## config.mk

```make
export PLATFORM = asap7
export DESIGN_NAME = prf_read_arbiter_flat
export DESIGN_NICKNAME = d
export VERILOG_FILES = /design/src/rtl/prf_read_arbiter_if.sv /design/src/rtl/prf_read_arbiter.sv /design/src/flat_wrapper.sv
export SDC_FILE = /design/constraint.sdc
export NUM_CORES = 2
export LEC_CHECK = 0
export ABC_CLOCK_PERIOD_IN_PS = 1960
export BUFFER_PORTS_ARGS = -buffer_cell BUFx2_ASAP7_75t_R
export CAP_MARGIN = 30
export CELL_PAD_IN_SITES_DETAIL_PLACEMENT = 0
export CELL_PAD_IN_SITES_GLOBAL_PLACEMENT = 1
export CORE_MARGIN = 2
export CORE_UTILIZATION = 40
export CORNER = TC
export DETAILED_ROUTE_END_ITERATION = 8
export PLACE_DENSITY_LB_ADDON = 0.1
export SYNTH_ARGS = -nofsm -noshare
export SYNTH_HDL_FRONTEND = slang
export SYNTH_SLANG_ARGS = --single-unit
```

## constraint.sdc

```tcl
# times in ps, capacitances in fF
create_clock -name clk -period 1960 [get_ports clk]
set_input_delay 196 -clock clk [delete_from_list [all_inputs] [get_ports clk]]
set_output_delay 196 -clock clk [all_outputs]
set_load 2 [all_outputs]
```

## src/rtl/prf_read_arbiter_if.sv

```systemverilog
// Request/response and PRF read-port bundle between the issue queues, the read arbiter and the PRF.
// The arbiter connects through the slave modport; the queue/PRF side uses master.
interface prf_read_arbiter_if #(
  parameter int unsigned FU_COUNT     = 4,
  parameter int unsigned MAX_OPERANDS = 3,
  parameter int unsigned PRN_BITS     = 6,
  parameter int unsigned READ_PORTS   = 6
);
  logic [FU_COUNT-1:0]                                   req_valid;
  logic [FU_COUNT-1:0][MAX_OPERANDS-1:0]                 req_op_en;
  logic [FU_COUNT-1:0][MAX_OPERANDS-1:0][PRN_BITS-1:0]   req_prn;
  logic [FU_COUNT-1:0]                                   req_grant;
  logic [FU_COUNT-1:0]                                   rsp_valid;
  logic [FU_COUNT-1:0][MAX_OPERANDS-1:0][63:0]           rsp_data;
  logic [READ_PORTS-1:0]                                 prf_read_enable;
  logic [READ_PORTS-1:0][PRN_BITS-1:0]                   prf_read_prn;
  logic [READ_PORTS-1:0][63:0]                           prf_read_data;

  modport master (
    output req_valid, req_op_en, req_prn, prf_read_data,
    input  req_grant, rsp_valid, rsp_data, prf_read_enable, prf_read_prn
  );

  modport slave (
    input  req_valid, req_op_en, req_prn, prf_read_data,
    output req_grant, rsp_valid, rsp_data, prf_read_enable, prf_read_prn
  );
endinterface

```

## src/rtl/prf_read_arbiter.sv

```systemverilog
// Round-robin, whole-instruction arbiter sharing the PRF read ports among issue queues, with a
// one-cycle registered port map that steers returned read data back to the granted queues.
module prf_read_arbiter #(
  parameter int unsigned FU_COUNT     = 4,
  parameter int unsigned MAX_OPERANDS = 3,
  parameter int unsigned PRN_BITS     = 6,
  parameter int unsigned READ_PORTS   = 6
) (
  input logic               clk,
  input logic               rst,
  prf_read_arbiter_if.slave bus
);

  localparam int unsigned FuW   = (FU_COUNT > 1) ? $clog2(FU_COUNT) : 1;
  localparam int unsigned FuWp  = FuW + 1;
  localparam int unsigned PortW = (READ_PORTS > 1) ? $clog2(READ_PORTS) : 1;
  localparam int unsigned CntW  = $clog2(READ_PORTS + 1) + 1;

  if (READ_PORTS < MAX_OPERANDS) begin : g_port_check
    $error("prf_read_arbiter: READ_PORTS must be >= MAX_OPERANDS");
  end

  logic [FuW-1:0]                                  rr_q, rr_d;
  logic [FU_COUNT-1:0]                             grant;
  logic [FU_COUNT-1:0]                             rsp_valid_q;
  logic [FU_COUNT-1:0][MAX_OPERANDS-1:0]           lane_en_q, lane_en_d;
  logic [FU_COUNT-1:0][MAX_OPERANDS-1:0][PortW-1:0] port_map_q, port_map_d;
  logic [READ_PORTS-1:0]                           port_en;
  logic [READ_PORTS-1:0][PRN_BITS-1:0]             port_prn;

  // Walk queues from rr_q; stop at the first valid requester that does not fit so that
  // large instructions are never starved by smaller ones behind them.
  always_comb begin : arbitrate
    logic [FuWp-1:0] qi_wide;
    logic [FuW-1:0]  qi;
    logic [CntW-1:0] used;
    logic [CntW-1:0] cost;
    logic            stop;
    grant      = '0;
    port_en    = '0;
    port_prn   = '0;
    lane_en_d  = '0;
    port_map_d = '0;
    rr_d       = rr_q;
    used       = '0;
    cost       = '0;
    stop       = 1'b0;
    qi_wide    = '0;
    qi         = '0;
    for (int unsigned v = 0; v < FU_COUNT; v++) begin
      qi_wide = {1'b0, rr_q} + FuWp'(v);
      if (qi_wide >= FuWp'(FU_COUNT)) begin
        qi_wide = qi_wide - FuWp'(FU_COUNT);
      end
      qi   = qi_wide[FuW-1:0];
      cost = '0;
      for (int unsigned k = 0; k < MAX_OPERANDS; k++) begin
        cost = cost + CntW'(bus.req_op_en[qi][k]);
      end
      if (bus.req_valid[qi] && !stop) begin
        if (cost <= CntW'(READ_PORTS) - used) begin
          grant[qi] = 1'b1;
          for (int unsigned k = 0; k < MAX_OPERANDS; k++) begin
            if (bus.req_op_en[qi][k]) begin
              port_en[PortW'(used)]  = 1'b1;
              port_prn[PortW'(used)] = bus.req_prn[qi][k];
              lane_en_d[qi][k]       = 1'b1;
              port_map_d[qi][k]      = PortW'(used);
              used                   = used + CntW'(1);
            end
          end
          rr_d = (qi == FuW'(FU_COUNT - 1)) ? '0 : qi + FuW'(1);
        end else begin
          stop = 1'b1;
        end
      end
    end
  end

  always_ff @(posedge clk) begin
    if (rst) begin
      rr_q        <= '0;
      rsp_valid_q <= '0;
      lane_en_q   <= '0;
      port_map_q  <= '0;
    end else begin
      rr_q        <= rr_d;
      rsp_valid_q <= grant;
      lane_en_q   <= lane_en_d;
      port_map_q  <= port_map_d;
    end
  end

  assign bus.req_grant       = rst ? '0 : grant;
  assign bus.prf_read_enable = rst ? '0 : port_en;
  assign bus.prf_read_prn    = rst ? '0 : port_prn;
  assign bus.rsp_valid       = rsp_valid_q;

  always_comb begin
    bus.rsp_data = '0;
    for (int unsigned i = 0; i < FU_COUNT; i++) begin
      for (int unsigned k = 0; k < MAX_OPERANDS; k++) begin
        if (rsp_valid_q[i] && lane_en_q[i][k]) begin
          bus.rsp_data[i][k] = bus.prf_read_data[port_map_q[i][k]];
        end
      end
    end
  end

endmodule

```

## src/flat_wrapper.sv

```systemverilog
// flat-port wrapper written by rule: the top's interface ports become plain ports
module prf_read_arbiter_flat 
#(
  parameter int unsigned FU_COUNT     = 4,
  parameter int unsigned MAX_OPERANDS = 3,
  parameter int unsigned PRN_BITS     = 6,
  parameter int unsigned READ_PORTS   = 6
)
  (clk, rst, bus_req_valid, bus_req_op_en, bus_req_prn, bus_prf_read_data, bus_req_grant, bus_rsp_valid, bus_rsp_data, bus_prf_read_enable, bus_prf_read_prn);
  prf_read_arbiter_if #(.FU_COUNT(FU_COUNT), .MAX_OPERANDS(MAX_OPERANDS), .PRN_BITS(PRN_BITS), .READ_PORTS(READ_PORTS)) bus_i ();
  input logic clk;
  input logic rst;
  input wire logic [$bits(bus_i.req_valid)-1:0] bus_req_valid;
  input wire logic [$bits(bus_i.req_op_en)-1:0] bus_req_op_en;
  input wire logic [$bits(bus_i.req_prn)-1:0] bus_req_prn;
  input wire logic [$bits(bus_i.prf_read_data)-1:0] bus_prf_read_data;
  output wire logic [$bits(bus_i.req_grant)-1:0] bus_req_grant;
  output wire logic [$bits(bus_i.rsp_valid)-1:0] bus_rsp_valid;
  output wire logic [$bits(bus_i.rsp_data)-1:0] bus_rsp_data;
  output wire logic [$bits(bus_i.prf_read_enable)-1:0] bus_prf_read_enable;
  output wire logic [$bits(bus_i.prf_read_prn)-1:0] bus_prf_read_prn;
  assign bus_i.req_valid = bus_req_valid;
  assign bus_i.req_op_en = bus_req_op_en;
  assign bus_i.req_prn = bus_req_prn;
  assign bus_i.prf_read_data = bus_prf_read_data;
  assign bus_req_grant = bus_i.req_grant;
  assign bus_rsp_valid = bus_i.rsp_valid;
  assign bus_rsp_data = bus_i.rsp_data;
  assign bus_prf_read_enable = bus_i.prf_read_enable;
  assign bus_prf_read_prn = bus_i.prf_read_prn;
  prf_read_arbiter #(.FU_COUNT(FU_COUNT), .MAX_OPERANDS(MAX_OPERANDS), .PRN_BITS(PRN_BITS), .READ_PORTS(READ_PORTS)) u_core (.clk(clk), .rst(rst), .bus(bus_i));
endmodule
```

# Yosys cells after proc, flatten, opt, wreduce, memory -nomap -nowiden
# Index checks and enable logic that the tools add are counted.
totals:
  inputBits: 474
  romBits: 0
  mem_count: 0
  regBits: 54
  ram_bits: 0
  output_inout_bits: 818
  latchBits: 0
  word_cells: 551
classes:
  order_cmp: 50
  reduce_logical: 33
  addsub: 32
  mul: 0
  bitwise: 25
  shift: 0
  n_mux: 389
  n_eq_ne: 4
  n_div: 0
ops:
  columns: ["operator", "n"]
  rows:
  - ["2-to-1 mux 36 bit", 69]
  - ["binary-select mux 64 bit (select 3 bit)", 12]
  - ["2-to-1 mux 64 bit", 24]
  - ["bitwise mux 36 bit", 22]
  - ["2-to-1 mux 12 bit", 36]
  - ["2-to-1 mux 6 bit", 52]
  - ["demux 6 bit (select 3 bit)", 11]
  - ["demux 9 bit (select 2 bit)", 11]
  - ["binary-select mux 18 bit (select 2 bit)", 4]
  - ["2-to-1 mux 4 bit", 35]
  - ["OR 12 bit", 11]
  - ["< comparator 3 x 4 -> 1 bit (second input constant)", 23]
  - ["demux 3 bit (select 2 bit)", 12]
  - ["2-to-1 mux 18 bit", 4]
  - ["OR 6 bit", 10]
  - ["2-to-1 mux 3 bit", 17]
  - ["2-to-1 mux 2 bit", 20]
  - ["2-to-1 mux 9 bit", 4]
  - ["demux 1 bit (select 3 bit)", 11]
  - [">= comparator 3 x 1 -> 1 bit (second input constant)", 11]
  - ["2-to-1 mux 1 bit", 33]
  - ["adder 4 x 1 -> 4 bit (second input constant)", 8]
  - ["logical AND 1 bit", 30]
  - ["binary-select mux 3 bit (select 2 bit)", 4]
  - ["other kinds (20)", 59]

# Depth between registers and ports, before layout
logic_depth:
  word_depth: 58
  mapped_depth: 24
  mapped_depth_nobuf: 18

# Least setup slack after synthesis
# Ideal clock, no wire load.
synth_path:
  path_type: "input to output"
  start: "input port bus_req_op_en[6]"
  end: "output port bus_prf_read_prn[29]"
  path_buffers: 2
  path_slack_ps: 869.8
  required_ps: 1764.0
  t_arrival_ps: 894.2
  cell_stages: 20
  cell_sequence: "BUFx2 AND2x4 AO211x2 NAND2x1 INVx1 FAx1 NOR2x1 AOI22x1 XNOR2x2 AOI21x1 XNOR2x2 OA211x2 OA21x2 OR3x2 BUFx6f AO211x2 OA31x2 OR2x2 OA31x2 OA211x2"
synth_between:
  elab_chain_cells: 54
  word_cells_on_any_way: 178
  cone_classes: "add/sub: 21; order compare: 26; mux: 114; reduce/logical: 17"
synth_rtl:
  columns: ["item", "line", "rtl"]
  rows:
  - ["start, declared", "flat_wrapper.sv:14", "input wire logic [$bits(bus_i.req_op_en)-1:0] bus_req_op_en;"]
  - ["binary-select mux 3 bit (select 2 bit)", "prf_read_arbiter.sv:58, prf_read_arbiter.sv:64", null]
  - ["2-to-1 mux 3 bit", null, null]
  - ["2-to-1 mux 1 bit", "prf_read_arbiter.sv:64", "if (bus.req_op_en[qi][k]) begin"]
  - ["2-to-1 mux 4 bit", "prf_read_arbiter.sv:61", "if (cost <= CntW'(READ_PORTS) - used) begin"]
  - ["2-to-1 mux 4 bit", "prf_read_arbiter.sv:60", "if (bus.req_valid[qi] && !stop) begin"]
  - ["adder 4 x 1 -> 4 bit, or another cell as far along", "prf_read_arbiter.sv:69", "used = used + CntW'(1);"]
  - ["2-to-1 mux 4 bit / logical AND 1 bit (equally long branches)", "prf_read_arbiter.sv:64, prf_read_arbiter.sv:66", null]
  - ["2-to-1 mux 4 bit / 2-to-1 mux 6 bit (equally long branches)", "prf_read_arbiter.sv:61, prf_read_arbiter.sv:66", null]
  - ["[... 38 more ...]", null, null]
  - ["logical AND 1 bit (implied by the code) / 2-to-1 mux 36 bit (equally long branches)", "prf_read_arbiter.sv:66, prf_read_arbiter.sv:64", null]
  - ["2-to-1 mux 6 bit (implied by the code) / 2-to-1 mux 36 bit (equally long branches)", "prf_read_arbiter.sv:66, prf_read_arbiter.sv:61", null]
  - ["demux 6 bit (select 3 bit) / 2-to-1 mux 36 bit (equally long branches)", "prf_read_arbiter.sv:66, prf_read_arbiter.sv:60", null]
  - ["bitwise mux 36 bit", "prf_read_arbiter.sv:66", "port_prn[PortW'(used)] = bus.req_prn[qi][k];"]
  - ["2-to-1 mux 36 bit", "prf_read_arbiter.sv:64", null]
  - ["2-to-1 mux 36 bit", "prf_read_arbiter.sv:61", null]
  - ["2-to-1 mux 36 bit (*)", "prf_read_arbiter.sv:60", null]
  - ["2-to-1 mux 36 bit (*)", "prf_read_arbiter.sv:96", "assign bus.prf_read_prn = rst ? '0 : port_prn;"]
  - ["end, declared", "flat_wrapper.sv:21", "output wire logic [$bits(bus_i.prf_read_prn)-1:0] bus_prf_read_prn;"]
# Every way passes the cells marked *; elsewhere a longest branch is shown, timed or not. The select of a mux whose other input is x is not followed.

# Worst setup path after layout
layout_path:
  start: "register u_core.rr_q[0]"
  end: "output port bus_prf_read_prn[0]"
layout_between:
  elab_chain_cells: 56
  word_cells_on_any_way: 212
  cone_classes: "add/sub: 28; order compare: 30; mux: 137; reduce/logical: 17"
layout_rtl:
  columns: ["item", "line", "rtl"]
  rows:
  - ["start, declared", "prf_read_arbiter.sv:23", "logic [FuW-1:0] rr_q, rr_d;"]
  - ["start signal, assigned", "prf_read_arbiter.sv:87", "rr_q <= rr_d;"]
  - [">= comparator 2 x 3 -> 1 bit / subtractor 2 x 1 -> 2 bit (equally long branches)", "prf_read_arbiter.sv:52, prf_read_arbiter.sv:53", null]
  - ["2-to-1 mux 2 bit", "prf_read_arbiter.sv:52", "if (qi_wide >= FuWp'(FU_COUNT)) begin"]
  - ["binary-select mux 3 bit (select 2 bit)", "prf_read_arbiter.sv:58, prf_read_arbiter.sv:64", null]
  - ["2-to-1 mux 3 bit (implied by the code)", "prf_read_arbiter.sv:58, prf_read_arbiter.sv:64", null]
  - ["2-to-1 mux 1 bit", "prf_read_arbiter.sv:64", null]
  - ["2-to-1 mux 4 bit", "prf_read_arbiter.sv:61", null]
  - ["2-to-1 mux 4 bit", "prf_read_arbiter.sv:60", null]
  - ["adder 4 x 1 -> 4 bit, or another cell as far along", "prf_read_arbiter.sv:69", null]
  - ["[... 40 more ...]", null, null]
  - ["logical AND 1 bit (implied by the code) / 2-to-1 mux 36 bit (equally long branches)", "prf_read_arbiter.sv:66, prf_read_arbiter.sv:64", null]
  - ["2-to-1 mux 6 bit (implied by the code) / 2-to-1 mux 36 bit (equally long branches)", "prf_read_arbiter.sv:66, prf_read_arbiter.sv:61", null]
  - ["demux 6 bit (select 3 bit) / 2-to-1 mux 36 bit (equally long branches)", "prf_read_arbiter.sv:66, prf_read_arbiter.sv:60", null]
  - ["bitwise mux 36 bit", "prf_read_arbiter.sv:66", null]
  - ["2-to-1 mux 36 bit", "prf_read_arbiter.sv:64", null]
  - ["2-to-1 mux 36 bit", "prf_read_arbiter.sv:61", null]
  - ["2-to-1 mux 36 bit (*)", "prf_read_arbiter.sv:60", null]
  - ["2-to-1 mux 36 bit (*)", "prf_read_arbiter.sv:96", null]
# Marks and branches as above.

==> results.py <==
metrics = {
    "outcome": {
        "status": "complete, but fails checks",
        "violations": "max-slew violations",
    },
    "finish": {
        "nets": 11143,
        "diodes": 0,
        "final_layout_size_suffix_gt1_share_pct": 55.0,
        "final_common_cell": "AND2x2",
        "area_growth_pct": 2.93,
        "fin_cells": 11118,
        "layout_common_cells": "AND2x2, AO21x1, BUFx2, INVx1, NAND2x1",
    },
    "power": {
        "power_density_nw_per_um2": 3180,
        "irDropWorstVdd_mv": 1.87,
        "power_leakage_uw": 0.930,
    },
    "placement": {
        "finalWeightedCongestion": 0.657,
        "dpl.hpwl_um": 35500,
        "dpl.cell_count": 11098,
        "io_buffers": 1291,
    },
    "setup_path": {
        "worstSetupPathType": "register to output port",
        "reg2reg_depth": 18,
        "crit_path_max_incr_delay_ps": 139,
        "start_kind": "register",
        "worstPathArrival_ps": 1260,
        "cp_data_required_time_ps": 1764,
        "cp_slowest_cell": "DFFHQNx3",
        "cp-end-kind": "output port",
        "rr_startpoint": "u_core.rr_q[0]$_SDFFE_PP0P_",
        "path_cells": "INVx3 > AO211x2 > NAND2x1 > INVx1 > FAx1 > NOR2x1 > AOI22x1 > XNOR2x2 > AOI21x1 > XNOR2x2 > AO211x2 > OA31x2 > OA211x2 > OR4x1 > OA211x2 > AOI211x1 > AOI211x1 > AO221x1 > BUFx2",
        "crit_start": "u_core.rr_q[0]$_SDFFE_PP0P_",
        "path_max_fanout": 58,
    },
    "yosys": {
        "syn_area_um2": 954,
        "synthXorXnorAreaFrac_pct": 0.170,
        "async_reset_ff_share_pct": 0,
        "synth_compound_area_share_pct": 42.2,
        "synth_top_flop_cell": "DFFHQNx1",
        "synth-seq-area-share_pct": 1.65,
        "yosysTopAreaCellShare_pct": 22.5,
        "avgSynthCellArea_um2": 0.0898,
        "yosysWarningCount": 1,
        "synth_comb_area_leader": "compound AO/OA/AOI/OAI gates",
        "yosysUniqueCellTypes": 53,
        "syn_inst": 10626,
        "synthAdderAreaFrac_pct": 0.0642,
        "syn_nets": 11103,
        "yosys.area_share.simple_pct": 40.7,
        "synth_area_leaders": "AND2x2, AO21x1, BUFx2",
        "ys_ff_latch": 54,
        "yosysTopAreaCell": "AND2x2",
    },
    "sta": {
        "tightest_slew_ps": 380,
        "fin_tns_setup_ps": 0,
        "rsz0062_at_grt": "false",
        "clock_skew_ps": 3.06,
        "slew_headroom_pct": -18.9,
        "setup_viol": 0,
        "max_freq_mhz": 687,
        "drv_slew": 109,
        "finalCritPeriodShare_pct": 74.3,
        "period_minus_slack_ps": 1456,
        "hold_viol": 0,
    },
    "global_route": {
        "grt-ovfl-total": 0,
        "gr-usage-all-layers_pct": 20.5,
        "grt_pass1_wl_um": 67500,
        "grt_max_degree": 154,
        "grt_pass1_vias": 88593,
    },
    "floorplan": {
        "start_util_pct": 40.3,
        "die_h_um": 52.8,
        "fp.dieW_um": 52.8,
        "io_pins": 1292,
        "dieArea_um2": 2790,
        "rows": 180,
        "core_area_um2": 2370,
    },
    "min_path": {
        "hold_depth": 2,
        "hold_path_class": "register to register",
        "hold_start": "u_core.rr_q[0]$_SDFFE_PP0P_",
    },
    "clock_network": {
        "cts.sinks": 54,
        "postCtsSetupBuffers": 0,
        "cts_inserted_buffers": 5,
        "cts_tree": "done",
        "cts-root-buf": "BUFx16f",
        "cts.path.max_buffers": 2,
        "post_cts_resized": 0,
        "clk_latency_ps": 44,
        "cts_hold_buf": 0,
        "htreeDepth": 2,
        "clk_pin_slew_ps": 16,
    },
    "drt": {
        "routed.top_layer": "M7",
        "first_iter_violations": 2866,
        "wl_per_cell_um": 4.61,
        "vias": 109275,
        "wl_m4_um": 8490,
        "wl_um": 51200,
        "m3_length_um": 22500,
        "route.detailed.drc": 0,
        "ant_nets": 0,
        "first_pass_iters": 4,
        "vias_per_cell": 9.83,
        "wl_m2_um": 16200,
    },
    "flow_run": {
        "maxCapViolations": 0,
    },
}
[state kept, by name (all words and copies together), names as in the netlist]
| register | count |
|---|---|
| u_core.port_map_q | 36 |
| u_core.lane_en_q | 12 |
| u_core.bus.rsp_valid | 4 |
| u_core.rr_q | 2 |
[logic make-up (layout without fill, tap and decap cells)]
group / Yosys count / count (layout)
simple gates: 4411 / 4411
buf+inv: 2349 / 2390
compound gates: 3799 / 3799
flops: 54 / 54
xor+xnor: 10 / 10
fa+ha+maj: 3 / 3
[routing by layer]
layer  track usage (%)  up-vias
M1                   -    36492
M2                41.4    59258
M3                39.1    11434
M4                11.4     1977
M5                8.36       94
M6               0.669       20
M7               0.278        -
[where the power goes]
| part | switching [uW] | total (uW) | leakage, uW | internal [uW] |
|---|---|---|---|---|
| registers | 68.5 | 122 | 0.0154 | 53.3 |
| logic | 1560 | 2970 | 0.911 | 1410 |
| clock network | 15.2 | 34.1 | 0.00302 | 18.9 |
| total | 1640 | 3130 | 0.930 | 1480 |
[synthesized netlist by cell type (all sizes together) (40+ instances only)]
library cell,number
BUF,1408
OR2,802
AO21,1690
DFFHQN,54
AO221,40
NAND2,918
OA211,847
AND3,68
NOR2,59
AOI21,78
OA21,114
INV,941
OR3,47
AND2,2467
AO32,853
[critical path: cells and delay by family (launching register included)]
family / cells / cell delay (ps)
flops: 1 / 139
xor+xnor: 2 / 123
fa+ha+maj: 1 / 80
simple gates: 3 / 120
buf+inv: 3 / 179
compound gates: 10 / 538
[area by class of cell]
type | count | area, um^2
clock buffer | 5 | 1.60
clock inverter | 3 | 0.525
fill | 13851 | 1390
inverter | 941 | 41.9
multi-input combinational | 8223 | 794
sequential | 54 | 16.7
tap | 451 | 13.2
timing repair buffer | 1441 | 115
[metrics by stage]
stage	hold WS [ps]	power [uW]	util, %	cell area (um^2)	setup slack [ps]
final	144	3130	41.5	982	504
after floorplan	133	2570	-	954	870
after CTS	139	3040	41.2	977	530
after global placement	135	2980	41.1	974	595
after global routing	148	3200	41.5	982	469
after detailed placement	138	3000	41.1	975	581
[worst paths after layout]
| path | endpoint | slack [ps] |
|---|---|---|
| hold reg to reg | u_core.rr_q[0]$_SDFFE_PP0P_ | 144 |
| setup / recovery | bus_prf_read_prn[0] | 504 |
| hold / removal | u_core.rr_q[0]$_SDFFE_PP0P_ | 144 |
| setup reg to reg | u_core.lane_en_q[8]$_SDFF_PP0_ | 759 |
(Power assumes the default switching activity.)
